The PDK used here is ASAP7 with modified .lib files: the timing, capacitance and power values were changed, while the .lef, .gds and wire RC files are unchanged. All results below are for the modified .lib, and differ from what the original PDK gives.

### config.mk
export PLATFORM = asap7
export DESIGN_NAME = tc_timer
export DESIGN_NICKNAME = d
export VERILOG_FILES = /design/src/rtl/tc_timer.sv
export SDC_FILE = /design/constraint.sdc
export NUM_CORES = 1
export LEC_CHECK = 0
export BC_NLDM_LIB_FILES = /design/modified/asap7sc7p5t_AO_RVT_FF_nldm_211120.lib /design/modified/asap7sc7p5t_INVBUF_RVT_FF_nldm_220122.lib /design/modified/asap7sc7p5t_OA_RVT_FF_nldm_211120.lib /design/modified/asap7sc7p5t_SIMPLE_RVT_FF_nldm_211120.lib /design/modified/asap7sc7p5t_SEQ_RVT_FF_nldm_220123.lib
export BUFFER_PORTS_ARGS = -buffer_cell BUFx2_ASAP7_75t_R
export CAP_MARGIN = 10
export CORE_ASPECT_RATIO = 0.9
export CORE_MARGIN = 3
export CORE_UTILIZATION = 45
export CORNER = BC
export DETAILED_ROUTE_END_ITERATION = 16
export PLACE_DENSITY_LB_ADDON = 0.25
export SYNTH_ARGS = -nofsm -noshare
export SYNTH_HDL_FRONTEND = slang
export SYNTH_SLANG_ARGS = --single-unit
### constraint.sdc
# times in ps, capacitances in fF
create_clock -name clk -period 804 [get_ports clk]
set_input_delay 160.8 -clock clk [delete_from_list [all_inputs] [get_ports clk]]
set_output_delay 160.8 -clock clk [all_outputs]
set_load 0.5 [all_outputs]
### src/rtl/tc_timer.sv
// rtl/tc_timer.sv - memory-mapped down-counter timer with one-shot/auto-reload modes and masked IRQ
module tc_timer (
    input  logic        clk,
    input  logic        reset,
    input  logic [31:0] Addr,
    input  logic        WE,
    input  logic [31:0] Din,
    output logic [31:0] Dout,
    output logic        IRQ
);

    typedef enum logic [1:0] {
        S_IDLE = 2'd0,
        S_LOAD = 2'd1,
        S_CNT  = 2'd2,
        S_INT  = 2'd3
    } state_t;

    state_t      state;
    logic [3:0]  ctrl;
    logic [31:0] preset;
    logic [31:0] count;
    logic        irq_flag;
    logic        auto_reload;
    logic        unused_addr;

    assign auto_reload = (ctrl[2:1] == 2'b01);
    assign unused_addr = ^{Addr[31:4], Addr[1:0]};

    always_ff @(posedge clk or posedge reset) begin
        if (reset) begin
            state    <= S_IDLE;
            ctrl     <= 4'd0;
            preset   <= 32'd0;
            count    <= 32'd0;
            irq_flag <= 1'b0;
        end else begin
            case (state)
                S_IDLE: begin
                    if (ctrl[0]) state <= S_LOAD;
                end
                S_LOAD: begin
                    count <= preset;
                    state <= S_CNT;
                end
                S_CNT: begin
                    if (!ctrl[0]) begin
                        state <= S_IDLE;
                    end else if (count > 32'd1) begin
                        count <= count - 32'd1;
                    end else begin
                        // A count of 0 or 1 both terminate, so the counter never wraps.
                        count    <= 32'd0;
                        irq_flag <= 1'b1;
                        state    <= S_INT;
                    end
                end
                S_INT: begin
                    if (auto_reload) irq_flag <= 1'b0;
                    else             ctrl[0]  <= 1'b0;
                    state <= S_IDLE;
                end
                default: state <= S_IDLE;
            endcase

            // Bus writes come last so they override FSM updates to ctrl and the flag.
            if (WE) begin
                case (Addr[3:2])
                    2'd0: begin
                        ctrl     <= Din[3:0];
                        irq_flag <= 1'b0;
                    end
                    2'd1:    preset <= Din;
                    default: ;
                endcase
            end
        end
    end

    always_comb begin
        Dout = 32'd0;
        case (Addr[3:2])
            2'd0:    Dout = {28'd0, ctrl};
            2'd1:    Dout = preset;
            2'd2:    Dout = count;
            default: Dout = 32'd0;
        endcase
    end

    assign IRQ = ctrl[3] & irq_flag;

endmodule

### asap7_excerpts/config.mk
# From asap7/config.mk (excerpt)
# The design's config.mk overrides what is set with ?=.
export DONT_USE_CELLS          = *x1p*_ASAP7* *xp*_ASAP7*
export DONT_USE_CELLS          += SDF* ICG*
export MIN_ROUTING_LAYER       ?= M2
export MIN_CLK_ROUTING_LAYER   ?= M4
export MAX_ROUTING_LAYER       ?= M7
### asap7_excerpts/tech.lef
# From asap7/lef/asap7_tech_1x_201209.lef (excerpt)
LAYER M2
  TYPE ROUTING ;
  DIRECTION HORIZONTAL ;
  WIDTH 0.018 ;
  PITCH 0.045 0.036 ;
END M2
LAYER M3
  TYPE ROUTING ;
  DIRECTION VERTICAL ;
  PITCH 0.036 ;
  WIDTH 0.018 ;
END M3
LAYER M4
  TYPE ROUTING ;
  DIRECTION HORIZONTAL ;
  PITCH 0.048 ;
  WIDTH 0.024 ;
END M4
LAYER M5
  TYPE ROUTING ;
  DIRECTION VERTICAL ;
  PITCH 0.048 ;
  WIDTH 0.024 ;
END M5
LAYER M6
  TYPE ROUTING ;
  DIRECTION HORIZONTAL ;
  PITCH 0.064 ;
  WIDTH 0.032 ;
END M6
LAYER M7
  TYPE ROUTING ;
  DIRECTION VERTICAL ;
  PITCH 0.064 ;
  WIDTH 0.032 ;
  TYPE ROUTING ;
  DIRECTION VERTICAL ;
END M7
# From asap7/lef/asap7sc7p5t_28_R_1x_220121a.lef (excerpt)
SITE asap7sc7p5t
  CLASS CORE ;
  SIZE 0.054 BY 0.270 ;
END asap7sc7p5t
### asap7_excerpts/setRC.tcl
# From asap7/setRC.tcl (excerpt)
# Resistance in kohm and capacitance in fF, per um of wire. Final timing uses extracted values instead.
set_layer_rc -layer M2 -resistance 4.62311E-02 -capacitance 1.84542E-01
set_layer_rc -layer M3 -resistance 3.63251E-02 -capacitance 1.53955E-01
set_layer_rc -layer M4 -resistance 2.03083E-02 -capacitance 1.89434E-01
set_layer_rc -layer M5 -resistance 1.93005E-02 -capacitance 1.71593E-01
set_layer_rc -layer M6 -resistance 1.18619E-02 -capacitance 1.76146E-01
set_layer_rc -layer M7 -resistance 1.25311E-02 -capacitance 1.47030E-01
set_wire_rc -signal -resistance 3.23151E-02 -capacitance 1.73323E-01
set_wire_rc -clock -resistance 5.13971E-02 -capacitance 1.44549E-01
### asap7_excerpts/modified/cells.lib
/* Modified .lib (not the original ASAP7 values) */
/* An excerpt, not the whole library; the values are the modified ones that the flow read. It holds,
   for a selection of cell families, the type with the most instances after synthesis of the first
   run. Some cells of the worst setup path after layout of the first run are included. Delay tables
   are given for some arcs of that path, cut to the rows and columns near its slews and loads. Where
   several tables fit an arc's edges, the slowest sets its delay; tables that set no delay on this
   path are left out. The other tables are samples, cut to their first index points. Units and
   nominal conditions, the same in each file, are given once. Other cells, attributes and tables are
   omitted. */
/* /design/modified/asap7sc7p5t_AO_RVT_FF_nldm_211120.lib (modified) */
library (asap7sc7p5t_AO_RVT_FF_nldm_211120) {
  delay_model : table_lookup;
  capacitive_load_unit (1,ff);
  leakage_power_unit : "1pW";
  time_unit : "1ps";
  voltage_unit : "1V";
  input_threshold_pct_fall : 50;
  input_threshold_pct_rise : 50;
  nom_voltage : 0.77;
  output_threshold_pct_fall : 50;
  output_threshold_pct_rise : 50;
  slew_lower_threshold_pct_fall : 10;
  slew_lower_threshold_pct_rise : 10;
  slew_upper_threshold_pct_fall : 90;
  slew_upper_threshold_pct_rise : 90;
  lu_table_template (delay_template_7x7_x1) {
    variable_1 : input_net_transition;
    variable_2 : total_output_net_capacitance;
  }
  cell (AO21x1_ASAP7_75t_R) {
    area : 0.08748;
    leakage_power () {
      value : 66.4322;
    }
    pin (Y) {
      direction : output;
      function : "(A1 * A2) + (B)";
      max_capacitance : 46.08;
      timing () {
        related_pin : "A1";
        timing_sense : positive_unate;
        timing_type : combinational;
        cell_rise (delay_template_7x7_x1) {
          index_1 ("5, 10");
          index_2 ("0.72, 1.44, 2.88");
          values ( \
            "21.9038, 25.9446, 33.1822", \
            "23.4634, 27.5108, 34.7388" \
          );
        }
      }
    }
    pin (A1) {
      direction : input;
      capacitance : 0.452606;
      rise_capacitance : 0.452606;
      fall_capacitance : 0.446466;
    }
    pin (A2) {
      direction : input;
      capacitance : 0.462946;
      rise_capacitance : 0.462946;
      fall_capacitance : 0.462821;
    }
    pin (B) {
      direction : input;
      capacitance : 0.463158;
      rise_capacitance : 0.457577;
      fall_capacitance : 0.463158;
    }
  }
}
/* /design/modified/asap7sc7p5t_INVBUF_RVT_FF_nldm_220122.lib (modified) */
library (asap7sc7p5t_INVBUF_RVT_FF_nldm_211120) {
  lu_table_template (delay_template_7x7_x1) {
    variable_1 : input_net_transition;
    variable_2 : total_output_net_capacitance;
  }
  cell (BUFx2_ASAP7_75t_R) {
    area : 0.0729;
    leakage_power () {
      value : 61.7548;
    }
    pin (Y) {
      direction : output;
      function : "A";
      max_capacitance : 92.16;
      timing () {
        related_pin : "A";
        timing_sense : positive_unate;
        timing_type : combinational;
        cell_rise (delay_template_7x7_x1) {
          index_1 ("5, 10, 20, 40, 80, 160");
          index_2 ("1.44, 2.88, 5.76, 11.52");
          values ( \
            "15.2713, 18.0235, 22.9038, 32.1382", \
            "17.1062, 19.8515, 24.7347, 33.9675", \
            "20.3582, 23.0862, 27.9571, 37.1886", \
            "24.7731, 27.589, 32.4759, 41.7954", \
            "30.4686, 33.4408, 38.442, 47.6925", \
            "37.6906, 40.9336, 46.1806, 55.4239" \
          );
        }
      }
    }
    pin (A) {
      direction : input;
      capacitance : 0.427011;
      rise_capacitance : 0.427011;
      fall_capacitance : 0.426762;
    }
  }
  cell (INVx1_ASAP7_75t_R) {
    area : 0.04374;
    leakage_power () {
      value : 23.8098;
    }
    pin (Y) {
      direction : output;
      function : "!A";
      max_capacitance : 46.08;
      timing () {
        related_pin : "A";
        timing_sense : negative_unate;
        timing_type : combinational;
        cell_fall (delay_template_7x7_x1) {
          index_1 ("10, 20, 40");
          index_2 ("1.44, 2.88, 5.76");
          values ( \
            "15.1591, 21.7161, 34.3315", \
            "19.406, 27.4255, 40.586", \
            "24.8619, 35.7061, 52.0473" \
          );
        }
      }
    }
    pin (A) {
      direction : input;
      capacitance : 0.629019;
      rise_capacitance : 0.628984;
      fall_capacitance : 0.629019;
    }
  }
}
/* /design/modified/asap7sc7p5t_OA_RVT_FF_nldm_211120.lib (modified) */
library (asap7sc7p5t_OA_RVT_FF_nldm_211120) {
  lu_table_template (delay_template_7x7_x1) {
    variable_1 : input_net_transition;
    variable_2 : total_output_net_capacitance;
  }
  power_lut_template (power_template_7x7_x1) {
    variable_1 : input_transition_time;
    variable_2 : total_output_net_capacitance;
  }
  cell (OA21x2_ASAP7_75t_R) {
    area : 0.10206;
    leakage_power () {
      value : 91.1626;
    }
    pin (Y) {
      direction : output;
      function : "(A1 * B) + (A2 * B)";
      max_capacitance : 92.16;
      internal_power () {
        related_pin : "B";
        when : "(!A1 * A2)";
        rise_power (power_template_7x7_x1) {
          index_1 ("5, 10");
          index_2 ("1.44, 2.88");
          values ( \
            "0.216678, 0.226705", \
            "0.21079, 0.220152" \
          );
        }
      }
    }
    pin (A1) {
      direction : input;
      capacitance : 0.457584;
      rise_capacitance : 0.451489;
      fall_capacitance : 0.457584;
    }
    pin (A2) {
      direction : input;
      capacitance : 0.479883;
      rise_capacitance : 0.479883;
      fall_capacitance : 0.479832;
    }
    pin (B) {
      direction : input;
      capacitance : 0.470878;
      rise_capacitance : 0.470878;
      fall_capacitance : 0.465646;
    }
  }
  cell (OAI22x1_ASAP7_75t_R) {
    area : 0.1458;
    pin (Y) {
      direction : output;
      function : "(!A1 * !A2) + (!B1 * !B2)";
      max_capacitance : 46.08;
      timing () {
        related_pin : "A2";
        timing_sense : negative_unate;
        timing_type : combinational;
        when : "(!A1 * B1 * !B2)";
        cell_rise (delay_template_7x7_x1) {
          index_1 ("160, 320");
          index_2 ("0.72, 1.44");
          values ( \
            "49.7203, 59.7449", \
            "69.7295, 82.4533" \
          );
        }
      }
    }
    pin (A1) {
      direction : input;
      capacitance : 0.886254;
      rise_capacitance : 0.874155;
      fall_capacitance : 0.886254;
    }
    pin (A2) {
      direction : input;
      capacitance : 0.988041;
      rise_capacitance : 0.988041;
      fall_capacitance : 0.98733;
    }
    pin (B1) {
      direction : input;
      capacitance : 0.817249;
      rise_capacitance : 0.816227;
      fall_capacitance : 0.817249;
    }
    pin (B2) {
      direction : input;
      capacitance : 0.924452;
      rise_capacitance : 0.924452;
      fall_capacitance : 0.912279;
    }
  }
}
/* /design/modified/asap7sc7p5t_SIMPLE_RVT_FF_nldm_211120.lib (modified) */
library (asap7sc7p5t_SIMPLE_RVT_FF_nldm_250407) {
  lu_table_template (delay_template_7x7) {
    variable_1 : input_net_transition;
    variable_2 : total_output_net_capacitance;
  }
  power_lut_template (power_template_7x7) {
    variable_1 : input_transition_time;
    variable_2 : total_output_net_capacitance;
  }
  cell (AND3x1_ASAP7_75t_R) {
    area : 0.08748;
    cell_leakage_power : 46.4273;
    leakage_power () {
      value : 46.4273;
    }
    pin (Y) {
      direction : output;
      function : "(A * B * C)";
      max_capacitance : 46.08;
      timing () {
        related_pin : "A";
        timing_sense : positive_unate;
        timing_type : combinational;
        cell_rise (delay_template_7x7) {
          index_1 ("5, 10, 20");
          index_2 ("0.72, 1.44, 2.88");
          values ( \
            "17.1568, 19.9452, 24.7066", \
            "18.5246, 21.2975, 26.0515", \
            "21.2359, 24.0233, 28.7923" \
          );
        }
      }
    }
    pin (A) {
      direction : input;
      capacitance : 0.476925;
      rise_capacitance : 0.476268;
      fall_capacitance : 0.476925;
    }
    pin (B) {
      direction : input;
      capacitance : 0.447086;
      rise_capacitance : 0.447086;
      fall_capacitance : 0.438931;
    }
    pin (C) {
      direction : input;
      capacitance : 0.471154;
      rise_capacitance : 0.471154;
      fall_capacitance : 0.462439;
    }
  }
  cell (NAND2x1_ASAP7_75t_R) {
    area : 0.08748;
    cell_leakage_power : 72.2926;
    leakage_power () {
      value : 72.2926;
    }
    pin (Y) {
      direction : output;
      function : "(!A) + (!B)";
      max_capacitance : 46.08;
      timing () {
        related_pin : "A";
        timing_sense : negative_unate;
        timing_type : combinational;
        cell_rise (delay_template_7x7) {
          index_1 ("5, 10");
          index_2 ("0.72, 1.44, 2.88");
          values ( \
            "10.5467, 13.2698, 18.563", \
            "12.7758, 15.5152, 20.8444" \
          );
        }
      }
      internal_power () {
        related_pin : "B";
        rise_power (power_template_7x7) {
          index_1 ("5, 10");
          index_2 ("0.72, 1.44, 2.88");
          values ( \
            "0.279711, 0.305815, 0.329699", \
            "0.255113, 0.277761, 0.304103" \
          );
        }
      }
    }
    pin (A) {
      direction : input;
      capacitance : 1.01424;
      rise_capacitance : 1.01424;
      fall_capacitance : 0.982591;
    }
    pin (B) {
      direction : input;
      capacitance : 1.01572;
      rise_capacitance : 1.0142;
      fall_capacitance : 1.01572;
    }
  }
  cell (NOR2x1_ASAP7_75t_R) {
    area : 0.08748;
    cell_leakage_power : 23.8539;
    leakage_power () {
      value : 23.8539;
    }
    pin (Y) {
      direction : output;
      function : "(!A * !B)";
      max_capacitance : 46.08;
      timing () {
        related_pin : "A";
        timing_sense : negative_unate;
        timing_type : combinational;
        cell_rise (delay_template_7x7) {
          index_1 ("5, 10, 20");
          index_2 ("0.72, 1.44");
          values ( \
            "7.13901, 9.12662", \
            "8.42133, 10.4724", \
            "10.0734, 12.5188" \
          );
        }
      }
    }
    pin (A) {
      direction : input;
      capacitance : 0.740819;
      rise_capacitance : 0.71587;
      fall_capacitance : 0.740819;
    }
    pin (B) {
      direction : input;
      capacitance : 0.750849;
      rise_capacitance : 0.750849;
      fall_capacitance : 0.749516;
    }
  }
  cell (OR2x2_ASAP7_75t_R) {
    area : 0.08748;
    pin (Y) {
      direction : output;
      function : "(A) + (B)";
      max_capacitance : 92.16;
      timing () {
        related_pin : "B";
        timing_sense : positive_unate;
        timing_type : combinational;
        cell_fall (delay_template_7x7) {
          index_1 ("20, 40, 80");
          index_2 ("23.04, 46.08");
          values ( \
            "90.5432, 141.049", \
            "99.7581, 150.235", \
            "112.561, 163.105" \
          );
        }
      }
    }
    pin (A) {
      direction : input;
      capacitance : 0.38466;
      rise_capacitance : 0.376212;
      fall_capacitance : 0.38466;
    }
    pin (B) {
      direction : input;
      capacitance : 0.383268;
      rise_capacitance : 0.383268;
      fall_capacitance : 0.382886;
    }
  }
  cell (OR3x1_ASAP7_75t_R) {
    area : 0.08748;
    cell_leakage_power : 61.8857;
    leakage_power () {
      value : 61.8857;
    }
    pin (Y) {
      direction : output;
      function : "(A) + (B) + (C)";
      max_capacitance : 46.08;
    }
    pin (A) {
      direction : input;
      capacitance : 0.437976;
      rise_capacitance : 0.437976;
      fall_capacitance : 0.437153;
    }
    pin (B) {
      direction : input;
      capacitance : 0.410835;
      rise_capacitance : 0.402978;
      fall_capacitance : 0.410835;
    }
    pin (C) {
      direction : input;
      capacitance : 0.433;
      rise_capacitance : 0.424219;
      fall_capacitance : 0.433;
    }
  }
  cell (TIEHIx1_ASAP7_75t_R) {
    area : 0.04374;
    cell_leakage_power : 0.536205;
    leakage_power () {
      value : 0.536205;
    }
    pin (H) {
      direction : output;
      function : "1";
    }
  }
}
/* /design/modified/asap7sc7p5t_SEQ_RVT_FF_nldm_220123.lib (modified) */
library (asap7sc7p5t_SEQ_RVT_FF_nldm_220123) {
  lu_table_template (delay_template_7x7) {
    variable_1 : input_net_transition;
    variable_2 : total_output_net_capacitance;
  }
  power_lut_template (passive_power_template_7x1) {
    variable_1 : input_transition_time;
  }
  cell (DFFASRHQNx1_ASAP7_75t_R) {
    area : 0.37908;
    leakage_power () {
      value : 141.097;
    }
    pin (QN) {
      direction : output;
      function : "IQN";
      max_capacitance : 46.08;
      timing () {
        related_pin : "CLK";
        timing_sense : non_unate;
        timing_type : rising_edge;
        cell_rise (delay_template_7x7) {
          index_1 ("5, 10");
          index_2 ("0.72, 1.44, 2.88");
          values ( \
            "51.7215, 56.6661, 64.8276", \
            "53.8426, 58.8014, 66.9668" \
          );
        }
      }
    }
    pin (CLK) {
      direction : input;
      capacitance : 0.427679;
      rise_capacitance : 0.427679;
      fall_capacitance : 0.427514;
      internal_power () {
        when : "(!D * !RESETN * !SETN * !QN)";
        rise_power (passive_power_template_7x1) {
          index_1 ("5, 10");
          values ( \
            "0.30105, 0.296694" \
          );
        }
      }
    }
    pin (D) {
      direction : input;
      capacitance : 0.529915;
      rise_capacitance : 0.529915;
      fall_capacitance : 0.527434;
    }
    pin (RESETN) {
      direction : input;
      capacitance : 0.682473;
      rise_capacitance : 0.682473;
      fall_capacitance : 0.680258;
    }
    pin (SETN) {
      direction : input;
      capacitance : 0.989791;
      rise_capacitance : 0.987793;
      fall_capacitance : 0.989791;
    }
    ff (IQN,IQNN) {
      clear : "!SETN";
      clocked_on : "CLK";
      next_state : "!D";
      preset : "!RESETN";
    }
  }
}
Results with the modified .lib:
; Yosys cells after proc, flatten, opt, wreduce, memory -nomap -nowiden
; Index checks and enable logic that the tools add are counted.
; Widths: inputs -> output; s select.
[totals]
input_bits = 67
wordCells = 43
regBits = 71
output_inout_bits = 33
[op_classes]
bitwise_logic = 1
n_addsub = 1
mux = 18
n_eq_ne = 9
n_lt_le_gt_ge = 1
reduce_logical = 7
[ops]
columns = cell, n
row1 = $pmux 32 s3, 1
row2 = $mux 32, 2
row3 = $pmux 32 s2, 1
row4 = $gt 32x1->1 const B, 1
row5 = $sub 32x1->32 const B, 1
row6 = $mux 1, 9
row7 = $pmux 2 s4, 1
row8 = $reduce_and 2->1, 4
row9 = $eq 2x1->1 const B, 3
row10 = $eq 2x2->1 const B, 3
row11 = $mux 2, 3
row12 = $logic_not 2->1, 2
row13 = $ne 2x2->1 const B, 2
row14 = $ne 3x3->1 const B, 1
row15 = $pmux 1 s2, 1
row16 = $reduce_bool 2->1, 1
row17 = $and 1x1->1, 1

; Depth between registers and ports, before layout
; Gate-level depths: netlist of the first run.
[depth]
word_depth = 6
mapped_depth = 9
depth_no_buf = 6

; Worst setup path after synthesis of the first run
; OpenSTA, ideal clock, no wires.
[synth_path]
path_kind = input to output
startpoint = input Addr[2]
endpoint = output Dout[11]
required_time_ps = 643.2
path_slack_ps = 330.0
n_path_buf = 2
stages = 5
arrival_ps = 313.2
cell_sequence = INVx1 OR2x2 BUFx2 BUFx2 OAI22x1
[synth_via]
elab_chain_len = 2
word_cells_on_any_way = 4
classes_between = eq/ne: 2 / mux: 1 / reduce/logical: 1
[synth_rtl]
columns = item, line
row1 = start: declaration, 5  ; input logic [31:0] Addr,
row2 = "$eq 2x2->1, or another cell as far along", 82  ; case (Addr[3:2])
row3 = $pmux 32 s3 (*), 82
row4 = end: declaration, 8  ; output logic [31:0] Dout,
; Mark *: on every way between the ends. The rest lies on a longest branch, timed or not.

; Worst setup path in the final report of the first run
[layout_path]
startpoint = input Addr[2]
endpoint = output Dout[20]
; Same word-level chain as after synthesis.

; Use of the excerpt's cells after synthesis of the first run
[synth_cells_by_type]
columns = cell, n, area_um2
row1 = DFFASRHQNx1, 71, 26.915
row2 = OA21x2, 66, 6.736
row3 = OAI22x1, 53, 7.727
row4 = NAND2x1, 48, 4.199
row5 = BUFx2, 36, 2.624
row6 = INVx1, 24, 1.050
row7 = AND3x1, 20, 1.750
row8 = OR3x1, 18, 1.575
row9 = AO21x1, 9, 0.787
row10 = OR2x2, 6, 0.525
row11 = NOR2x1, 3, 0.262
row12 = TIEHIx1, 1, 0.044
row13 = other types (19), 100, 13.020
row14 = total, 455, 67.214

; Slew, load and delay along the final worst setup path of the first run
; Extracted parasitics: loads include the wires, and delays are computed at the effective capacitance, not at the whole load.
[layout_path_start]
path_kind = input to output
port_arrival_ps = 160.8
[layout_arcs]
columns = cell, arc, edge_in_out, wire_delay_in_ps, in_slew_ps, output_load_fF, arc_delay_ps
row1 = BUFx2, A to Y, rise to rise, 0.0, 0.1, 3.28, 16.8
row2 = INVx1, A to Y, rise to fall, 0.4, 15.5, 4.17, 30.6
row3 = OR2x2, B to Y, fall to fall, 0.1, 46.0, 35.50, 124.3
row4 = OAI22x1, A2 to Y, fall to rise, 10.7, 189.2, 0.57, 51.2
row5 = BUFx2, A to Y, rise to rise, 0.0, 70.7, 0.87, 28.0
[layout_capture]
arrival_ps = 423.0
required_time_ps = 643.2
path_slack_ps = 220.2

Results with the modified .lib:
==> flow_metrics.py, run 1 <==
metrics = {
    "synth": {
        "synth.avg_cell_area_um2": 0.1477,
        "yosysMostFrequentCell": "DFFASRHQNx1",
        "synth_commonest_cells": "71 x DFFASRHQNx1, 66 x OA21x2, 53 x OAI22x1",
        "synth.largest_area_cell": "DFFASRHQNx1",
        "synthesis.area_um2": 67.21,
        "synth-async-reset-ratio": 1.000,
        "synthesis.instances": 455,
        "post_synthesis_cell_type_count": 31,
        "netlist.area_leader.share": 0.4004,
        "ys.flop_type": "DFFASRHQNx1",
        "netlist_top_cells_area": "DFFASRHQNx1 40%, OAI22x1 11%, OA21x2 10%, NAND2x1 6.2%, BUFx2 3.9%",
        "sequential_to_total_area_share_from_yosys_stat": 0.4004,
        "synth.ff_latch_count": 71,
        "number_of_warning_messages_in_the_yosys_log": 1,
    },
    "sta": {
        "accumulated_negative_setup_slack_ps": 0,
        "timing_hold_violations_final": 0,
        "final-max-slew-violation-count": 0,
        "setup_viol": 0,
        "fin_crit_ps": 583.8,
        "timing.fmax_ghz": 1.713,
        "fin_skew_ps": 3.353,
        "relSlewSlack": 0.3108,
        "grt_setup_unrepaired": "no",
        "worst_pin_slew_ps": 220.6,
        "timing.final.crit_share": 0.7262,
        "setup_ws_ps": 220.2,
    },
    "grt": {
        "first_global_vias": 4302,
        "globalRoutem2Util": 0.1288,
        "largest_net_degree_at_the_start_of_global_routing": 65,
        "global_route_wire_length_before_repair_mm": 2.411,
        "grt_use_m4": 0.03498,
        "m3_global_route_usage": 0.09965,
        "globalRoute.totalOverflow": 0,
        "grt-busiest-layer": "M2",
        "global_router_s_overall_resource_usage": 0.05638,
    },
    "clocking": {
        "cts_hold_buf": 0,
        "cts-resized-gates": 0,
        "cts.reportedPaths.clkPinSlew_ps": 18,
        "htree_num_levels": 3,
        "cts_made_buffers": 9,
        "clock_net_sink_count": 71,
        "cts_buffer_depth": 2,
        "cts_tree": "built",
        "postCtsSetupBuffers": 0,
        "ctsRootBufferMaster": "BUFx4",
        "clkLatencyLatePin_ps": 55,
    },
    "route": {
        "route.detailed.vias_per_inst": 7.569,
        "totalWireLength_mm": 1.568,
        "detailedRoute.firstPassIterationCount": 3,
        "average_wire_per_standard_cell_um": 2.412,
        "ant_nets": 0,
        "dr_total_vias": 4920,
        "drc": 0,
        "drt_first_iter_violations": 159,
    },
    "floorplan": {
        "rows": 42,
        "floorplan.initialDensity": 0.4612,
        "io_pins": 100,
        "die_h_um": 17.59,
        "dieArea_um2": 332.2,
        "die_w_um": 18.88,
        "core_area_um2": 145.7,
    },
    "critical_path": {
        "cp_top_family": "simple AND/OR/NAND/NOR gates",
        "worst_setup_path_start_kind": "input port",
        "timing.critical_path.cells": "BUFx2 > INVx1 > OR2x2 > OAI22x1 > BUFx2",
        "timing.critical_path.arrival_ps": 423,
        "worstSetupPathType": "in -> out",
        "sum_of_buffers_and_inverters_on_the_critical_path": 3,
        "worstReg2RegStart": "count[4]$_DFFE_PP0P_",
        "cp_slowest_cell": "OR2x2",
        "worst_setup_path_end_kind": "output port",
        "critical_path.reg2reg.endpoint": "count[15]$_DFFE_PP0P_",
        "regToRegSetupSlack_ps": 314,
        "cpMostUsedCell": "BUFx2",
        "critical_path.max_fanout": 28,
        "path_depth": 5,
        "timing.reg2reg.worst_path_depth": 5,
        "cp_data_required_time_ps": 643,
        "critPathMaxStageDelay_ps": 124,
    },
    "min_path": {
        "hold_startpoint": "count[16]$_DFFE_PP0P_",
        "hold_path_class": "reg -> reg",
        "hold_end": "count[16]$_DFFE_PP0P_",
        "min_path_cells": 1,
    },
    "cells_and_area": {
        "flow.area_growth_from_synthesis_pct": 12.41,
        "stdcell_area_um2": 75.55,
        "fillers": 751,
        "layout-drive-gt1-share": 0.3587,
        "num_antenna_cells": 0,
        "fin_nets": 628,
        "finalNonFillerCells": 650,
    },
    "pwr": {
        "power-per-cell-area_nw_per_um2": 8034,
        "power.static_leakage_nw": 27.52,
        "peakVddDrop_mv": 1.807,
    },
    "run_status": {
        "status": "completed",
    },
    "placement": {
        "buffer_ports.inserted": 69,
        "dpl_cell_area_um2": 74.15,
        "globalplace.congestion": 0.5335,
        "dpl.hpwl_mm": 1.071,
        "pre_cts_slack_ps": 221.4,
        "post_placement_cell_count": 634,
    },
    "run": {
        "cap_viol_max_count": 0,
    },
}
-- worst max-delay path by stage --
stage / startpoint / end / slack [ps]
final: Addr[2] / Dout[20] / 220
after global routing: Addr[2] / Dout[20] / 206
after CTS: Addr[2] / Dout[19] / 221
after detailed placement: Addr[2] / Dout[19] / 221
after global placement: Addr[2] / Dout[20] / 226
after floorplan: Addr[2] / Dout[11] / 330
-- cell type report --
cell class	count	area (um2)	area share
Clock buffer	12	1.137	0.01505
Clock inverter	4	0.2624	0.003474
Inverter	24	1.079	0.01428
Multi-Input combinational cell	312	35.31	0.4674
Sequential cell	71	26.91	0.3562
Tap cell	84	2.449	0.03242
Tie cell	71	3.106	0.04110
Timing Repair Buffer	72	5.293	0.07005
-- logic make-up (layout without fill, tap and decap cells) --
logic type / count (synthesis) / in the layout / synth area share
AO/OA/AOI/OAI: 158 / 158 / 0.2941
AND/OR/NAND/NOR: 154 / 154 / 0.2306
flip-flops: 71 / 71 / 0.4004
buffers and inverters: 71 / 112 / 0.07419
other: 1 / 71 / 0.0006508
-- through the flow --
step | power [mW] | utilization | hold slack (ps)
2_1_floorplan | 0.5051 | - | 59.11
3_3_place_gp | 0.5278 | 0.5088 | 61.69
3_5_place_dp | 0.5315 | 0.5088 | 61.37
4_1_cts | 0.6085 | 0.5184 | 61.70
5_1_grt | 0.6331 | 0.5184 | 64.50
6_report | 0.6070 | 0.5184 | 61.65
-- report_power, final --
part | internal (mW) | total [mW] | switching (mW)
Sequential | 0.175 | 0.242 | 0.0670
Combinational | 0.164 | 0.287 | 0.122
Clock | 0.0356 | 0.0780 | 0.0424
Total | 0.375 | 0.607 | 0.232
-- per-layer routing --
metal  vias up  share of wire  wire, um
M4          39           0.13       211
M3         301           0.45       699
M5           0          0.029        46
M2        2791           0.39       609
M1        1789              -         -
M7           -              0         0
M6           0              0         0
-- worst reg2reg max path: cells and delay by family, from the launching register on --
family,cells,stage delay [ps]
AO/OA/AOI/OAI,3,264
AND/OR/NAND/NOR,2,136
flip-flops,1,79
-- flip-flops by register name (all words and copies together) (netlist names) --
signal    cells
state         2
count        32
preset       32
ctrl          4
irq_flag      1
-- placed cells by master (no fill, tap or decap), types with 4 or more instances in the layout --
cell	count
AO21x1	9
AND4x1	15
AND2x2	15
INVx1	23
NAND3x1	15
OA31x2	4
NAND2x1	48
BUFx4	9
OR3x1	17
DFFASRHQNx1	71
OA21x2	66
TIEHIx1	71
OAI21x1	5
OR4x1	5
OA22x2	16
BUFx2	72
OR2x2	6
AND3x1	20
OAI22x1	53
Note: power is estimated with default switching activity, not from simulation.
==> run 2: changes to the inputs <==
--- a/config.mk
+++ b/config.mk
@@ -5,6 +5,7 @@
 export SDC_FILE = /design/constraint.sdc
 export NUM_CORES = 1
 export LEC_CHECK = 0
+export ABC_AREA = 1
 export BC_NLDM_LIB_FILES = /design/modified/asap7sc7p5t_AO_RVT_FF_nldm_211120.lib /design/modified/asap7sc7p5t_INVBUF_RVT_FF_nldm_220122.lib /design/modified/asap7sc7p5t_OA_RVT_FF_nldm_211120.lib /design/modified/asap7sc7p5t_SIMPLE_RVT_FF_nldm_211120.lib /design/modified/asap7sc7p5t_SEQ_RVT_FF_nldm_220123.lib
 export BUFFER_PORTS_ARGS = -buffer_cell BUFx2_ASAP7_75t_R
 export CAP_MARGIN = 10
==> constraint.sdc (replaced) <==
# times in ps, capacitances in fF
create_clock -name clk -period 543 [get_ports clk]
set_input_delay 108.6 -clock clk [delete_from_list [all_inputs] [get_ports clk]]
set_output_delay 108.6 -clock clk [all_outputs]
set_load 0.5 [all_outputs]
Results with the modified .lib:
==> run 2 against run 1 <==
Net effect: worst hold slack improved by 4.9 ps; first-iteration DRC count decreased by 54%; synthesized area up 12%; clock skew is 0.24 ps lower; clock power rose by 120%; power up 79%; setup slack got worse by 81 ps; cell count grew 26%; sequential power increased by 35%; critical path type unchanged.
==> flow_metrics.py, run 2 <==
metrics = {
    "run_status": {
        "status": "completed",
    },
    "clocking": {
        "clkLatencyLatePin_ps": 56,
        "cts-resized-gates": 0,
        "cts.reportedPaths.clkPinSlew_ps": 21,
        "clock_net_sink_count": 71,
        "postCtsSetupBuffers": 0,
        "cts_tree": "built",
        "cts_buffer_depth": 2,
        "htree_num_levels": 3,
        "ctsRootBufferMaster": "BUFx4",
        "cts_hold_buf": 0,
        "cts_made_buffers": 9,
    },
    "cells_and_area": {
        "fin_nets": 794,
        "num_antenna_cells": 0,
        "final_common_cell": "NOR2x1",
        "flow.area_growth_from_synthesis_pct": 14.38,
        "layout_top_registers": "count: 32 flops, preset: 32 flops, ctrl: 4 flops",
        "postLayoutCoreUtil": 0.5345,
        "layout-drive-gt1-share": 0.2336,
        "layout_common_cells": "127 x NOR2x1, 106 x INVx1, 71 x DFFASRHQNx1, 71 x TIEHIx1, 69 x BUFx2",
    },
    "sta": {
        "final-max-slew-violation-count": 0,
        "fin_crit_ps": 403.6,
        "timing.final.crit_share": 0.7432,
        "grt_setup_unrepaired": "no",
        "relSlewSlack": 0.4367,
        "accumulated_negative_setup_slack_ps": 0,
        "fin_skew_ps": 3.111,
        "setup_viol": 0,
        "timing.fmax_ghz": 2.478,
        "worst_pin_slew_ps": 180.3,
        "timing_hold_violations_final": 0,
    },
    "placement": {
        "buffer_ports.inserted": 69,
        "dpl.hpwl_mm": 1.146,
        "globalplace.congestion": 0.5326,
    },
    "floorplan": {
        "io_pins": 100,
        "rows": 44,
        "die_h_um": 18.27,
        "dieArea_um2": 358.6,
        "floorplan.initialDensity": 0.4673,
        "core_area_um2": 161.0,
        "die_w_um": 19.63,
    },
    "synth": {
        "sequential_to_total_area_share_from_yosys_stat": 0.3577,
        "synthesis.instances": 605,
        "post_synthesis_cell_type_count": 27,
        "synth.largest_area_cell": "DFFASRHQNx1",
        "synth.ff_latch_count": 71,
        "synth.avg_cell_area_um2": 0.1244,
        "yosysMostFrequentCell": "NOR2x1",
        "number_of_warning_messages_in_the_yosys_log": 1,
        "synth-async-reset-ratio": 1.000,
        "netlist_top_cells_area": "DFFASRHQNx1 36%, NOR2x1 15%, AO21x1 7.8%, INVx1 6.2%, AOI22x1 5.6%",
        "netlist.area_leader.share": 0.3577,
        "ys.flop_type": "DFFASRHQNx1",
        "synthesis.area_um2": 75.25,
        "synth_commonest_cells": "127 x NOR2x1, 107 x INVx1, 71 x DFFASRHQNx1",
    },
    "route": {
        "totalWireLength_mm": 1.583,
        "detailedRoute.firstPassIterationCount": 4,
        "m4_length_um": 178,
        "drt_first_iter_violations": 73,
        "m3RoutedLength_um": 697,
        "dr_total_vias": 5136,
        "average_wire_per_standard_cell_um": 1.930,
        "drc": 0,
        "wl_m2_um": 636,
        "ant_nets": 0,
        "route.detailed.vias_per_inst": 6.263,
    },
    "min_path": {
        "hold_path_class": "reg -> reg",
        "hold_startpoint": "count[31]$_DFFE_PP0P_",
        "min_path_cells": 3,
        "hold_end": "count[31]$_DFFE_PP0P_",
    },
    "critical_path": {
        "critical_path.reg2reg.endpoint": "count[12]$_DFFE_PP0P_",
        "regToRegSetupSlack_ps": 231,
        "cp_data_required_time_ps": 434,
        "startpoint": "Addr[2]",
        "worst_setup_path_start_kind": "input port",
        "timing.reg2reg.worst_path_depth": 6,
        "critical_path.max_fanout": 32,
        "worst_setup_path_end_kind": "output port",
        "worstReg2RegStart": "state[0]$_DFFE_PP0P_",
        "timing.critical_path.arrival_ps": 295,
        "worstSetupPathType": "in -> out",
    },
    "pwr": {
        "power.net_switching_mw": 0.4185,
        "combinational_share_of_power": 0.544,
        "switching_share": 0.3848,
        "clkPwrFrac": 0.155,
        "power-per-cell-area_nw_per_um2": 12640,
        "seqPwrFrac": 0.300,
        "peakVddDrop_mv": 3.420,
        "total_power_mw": 1.087,
        "p_int_mw": 0.6690,
        "power.static_leakage_nw": 31.25,
    },
    "grt": {
        "first_global_vias": 4933,
        "globalRoute.totalOverflow": 0,
        "global_router_s_overall_resource_usage": 0.05332,
        "global_route_wire_length_before_repair_mm": 2.480,
        "largest_net_degree_at_the_start_of_global_routing": 72,
    },
    "run": {
        "cap_viol_max_count": 0,
    },
}
## run 2: worst max path at each step
| stage | endpoint |
|---|---|
| after floorplan | Dout[2] |
| after global placement | Dout[16] |
| after detailed placement | Dout[16] |
| after CTS | Dout[16] |
| after global routing | Dout[16] |
| final | Dout[19] |
## run 2: kinds of logic (layout without fill, tap and decap cells)
kind of cell	Yosys count	count (layout)	share of synthesized area
AOI/OAI and AO/OA	120	120	0.1728
xor gates and xnor gates	18	18	0.03875
buffers and inverters	146	203	0.1042
DFF	71	71	0.3577
other	1	71	0.0005813
and+or+nand+nor	249	249	0.3259
## run 2: layout make-up
cell class / instances / area (um2)
Multi-Input combinational cell: 387 / 40.44
Timing Repair Buffer: 74 / 5.759
Tap cell: 88 / 2.566
Sequential cell: 71 / 26.91
Inverter: 113 / 5.103
Clock inverter: 5 / 0.3791
Fill cell: 935 / 74.96
Tie cell: 71 / 3.106
Clock buffer: 11 / 1.793
## run 2: power groups by stage
stage               combinational (mW)  clock [mW]  sequential [mW]
floorplan                        0.547           0            0.313
global placement                 0.592           0            0.330
detailed placement               0.600           0            0.332
CTS                              0.602       0.172            0.327
global route                     0.625       0.178            0.333
finish                           0.592       0.169            0.327
## run 2: per-stage QoR
step           hold slack (ps)  worst slack (ps)  area, um2  std cells
6_report                 66.56             139.4      86.07        820
5_1_grt                  65.49             121.9      86.07        820
4_1_cts                  66.89             139.2      85.75        819
3_5_place_dp             66.16             138.8      83.57        803
3_3_place_gp             65.35             140.1      83.57        803
2_1_floorplan            63.60             197.2      78.31        675
## run 2: worst max-delay path, cell delays in order
cell,delay (ps)
BUFx2,15
INVx1,27
NOR2x1,11
BUFx3,43
AOI22x1,42
INVx1,17
BUFx2,21
## run 2: per-layer routing
layer / up-vias / share of wire / GRT usage
M3: 236 / 0.44 / 0.09681
M6: 0 / 0 / 0
M7: - / 0 / 0
M4: 55 / 0.11 / 0.02873
M2: 2805 / 0.40 / 0.1187
M5: 0 / 0.044 / 0.01686
M1: 2040 / - / -
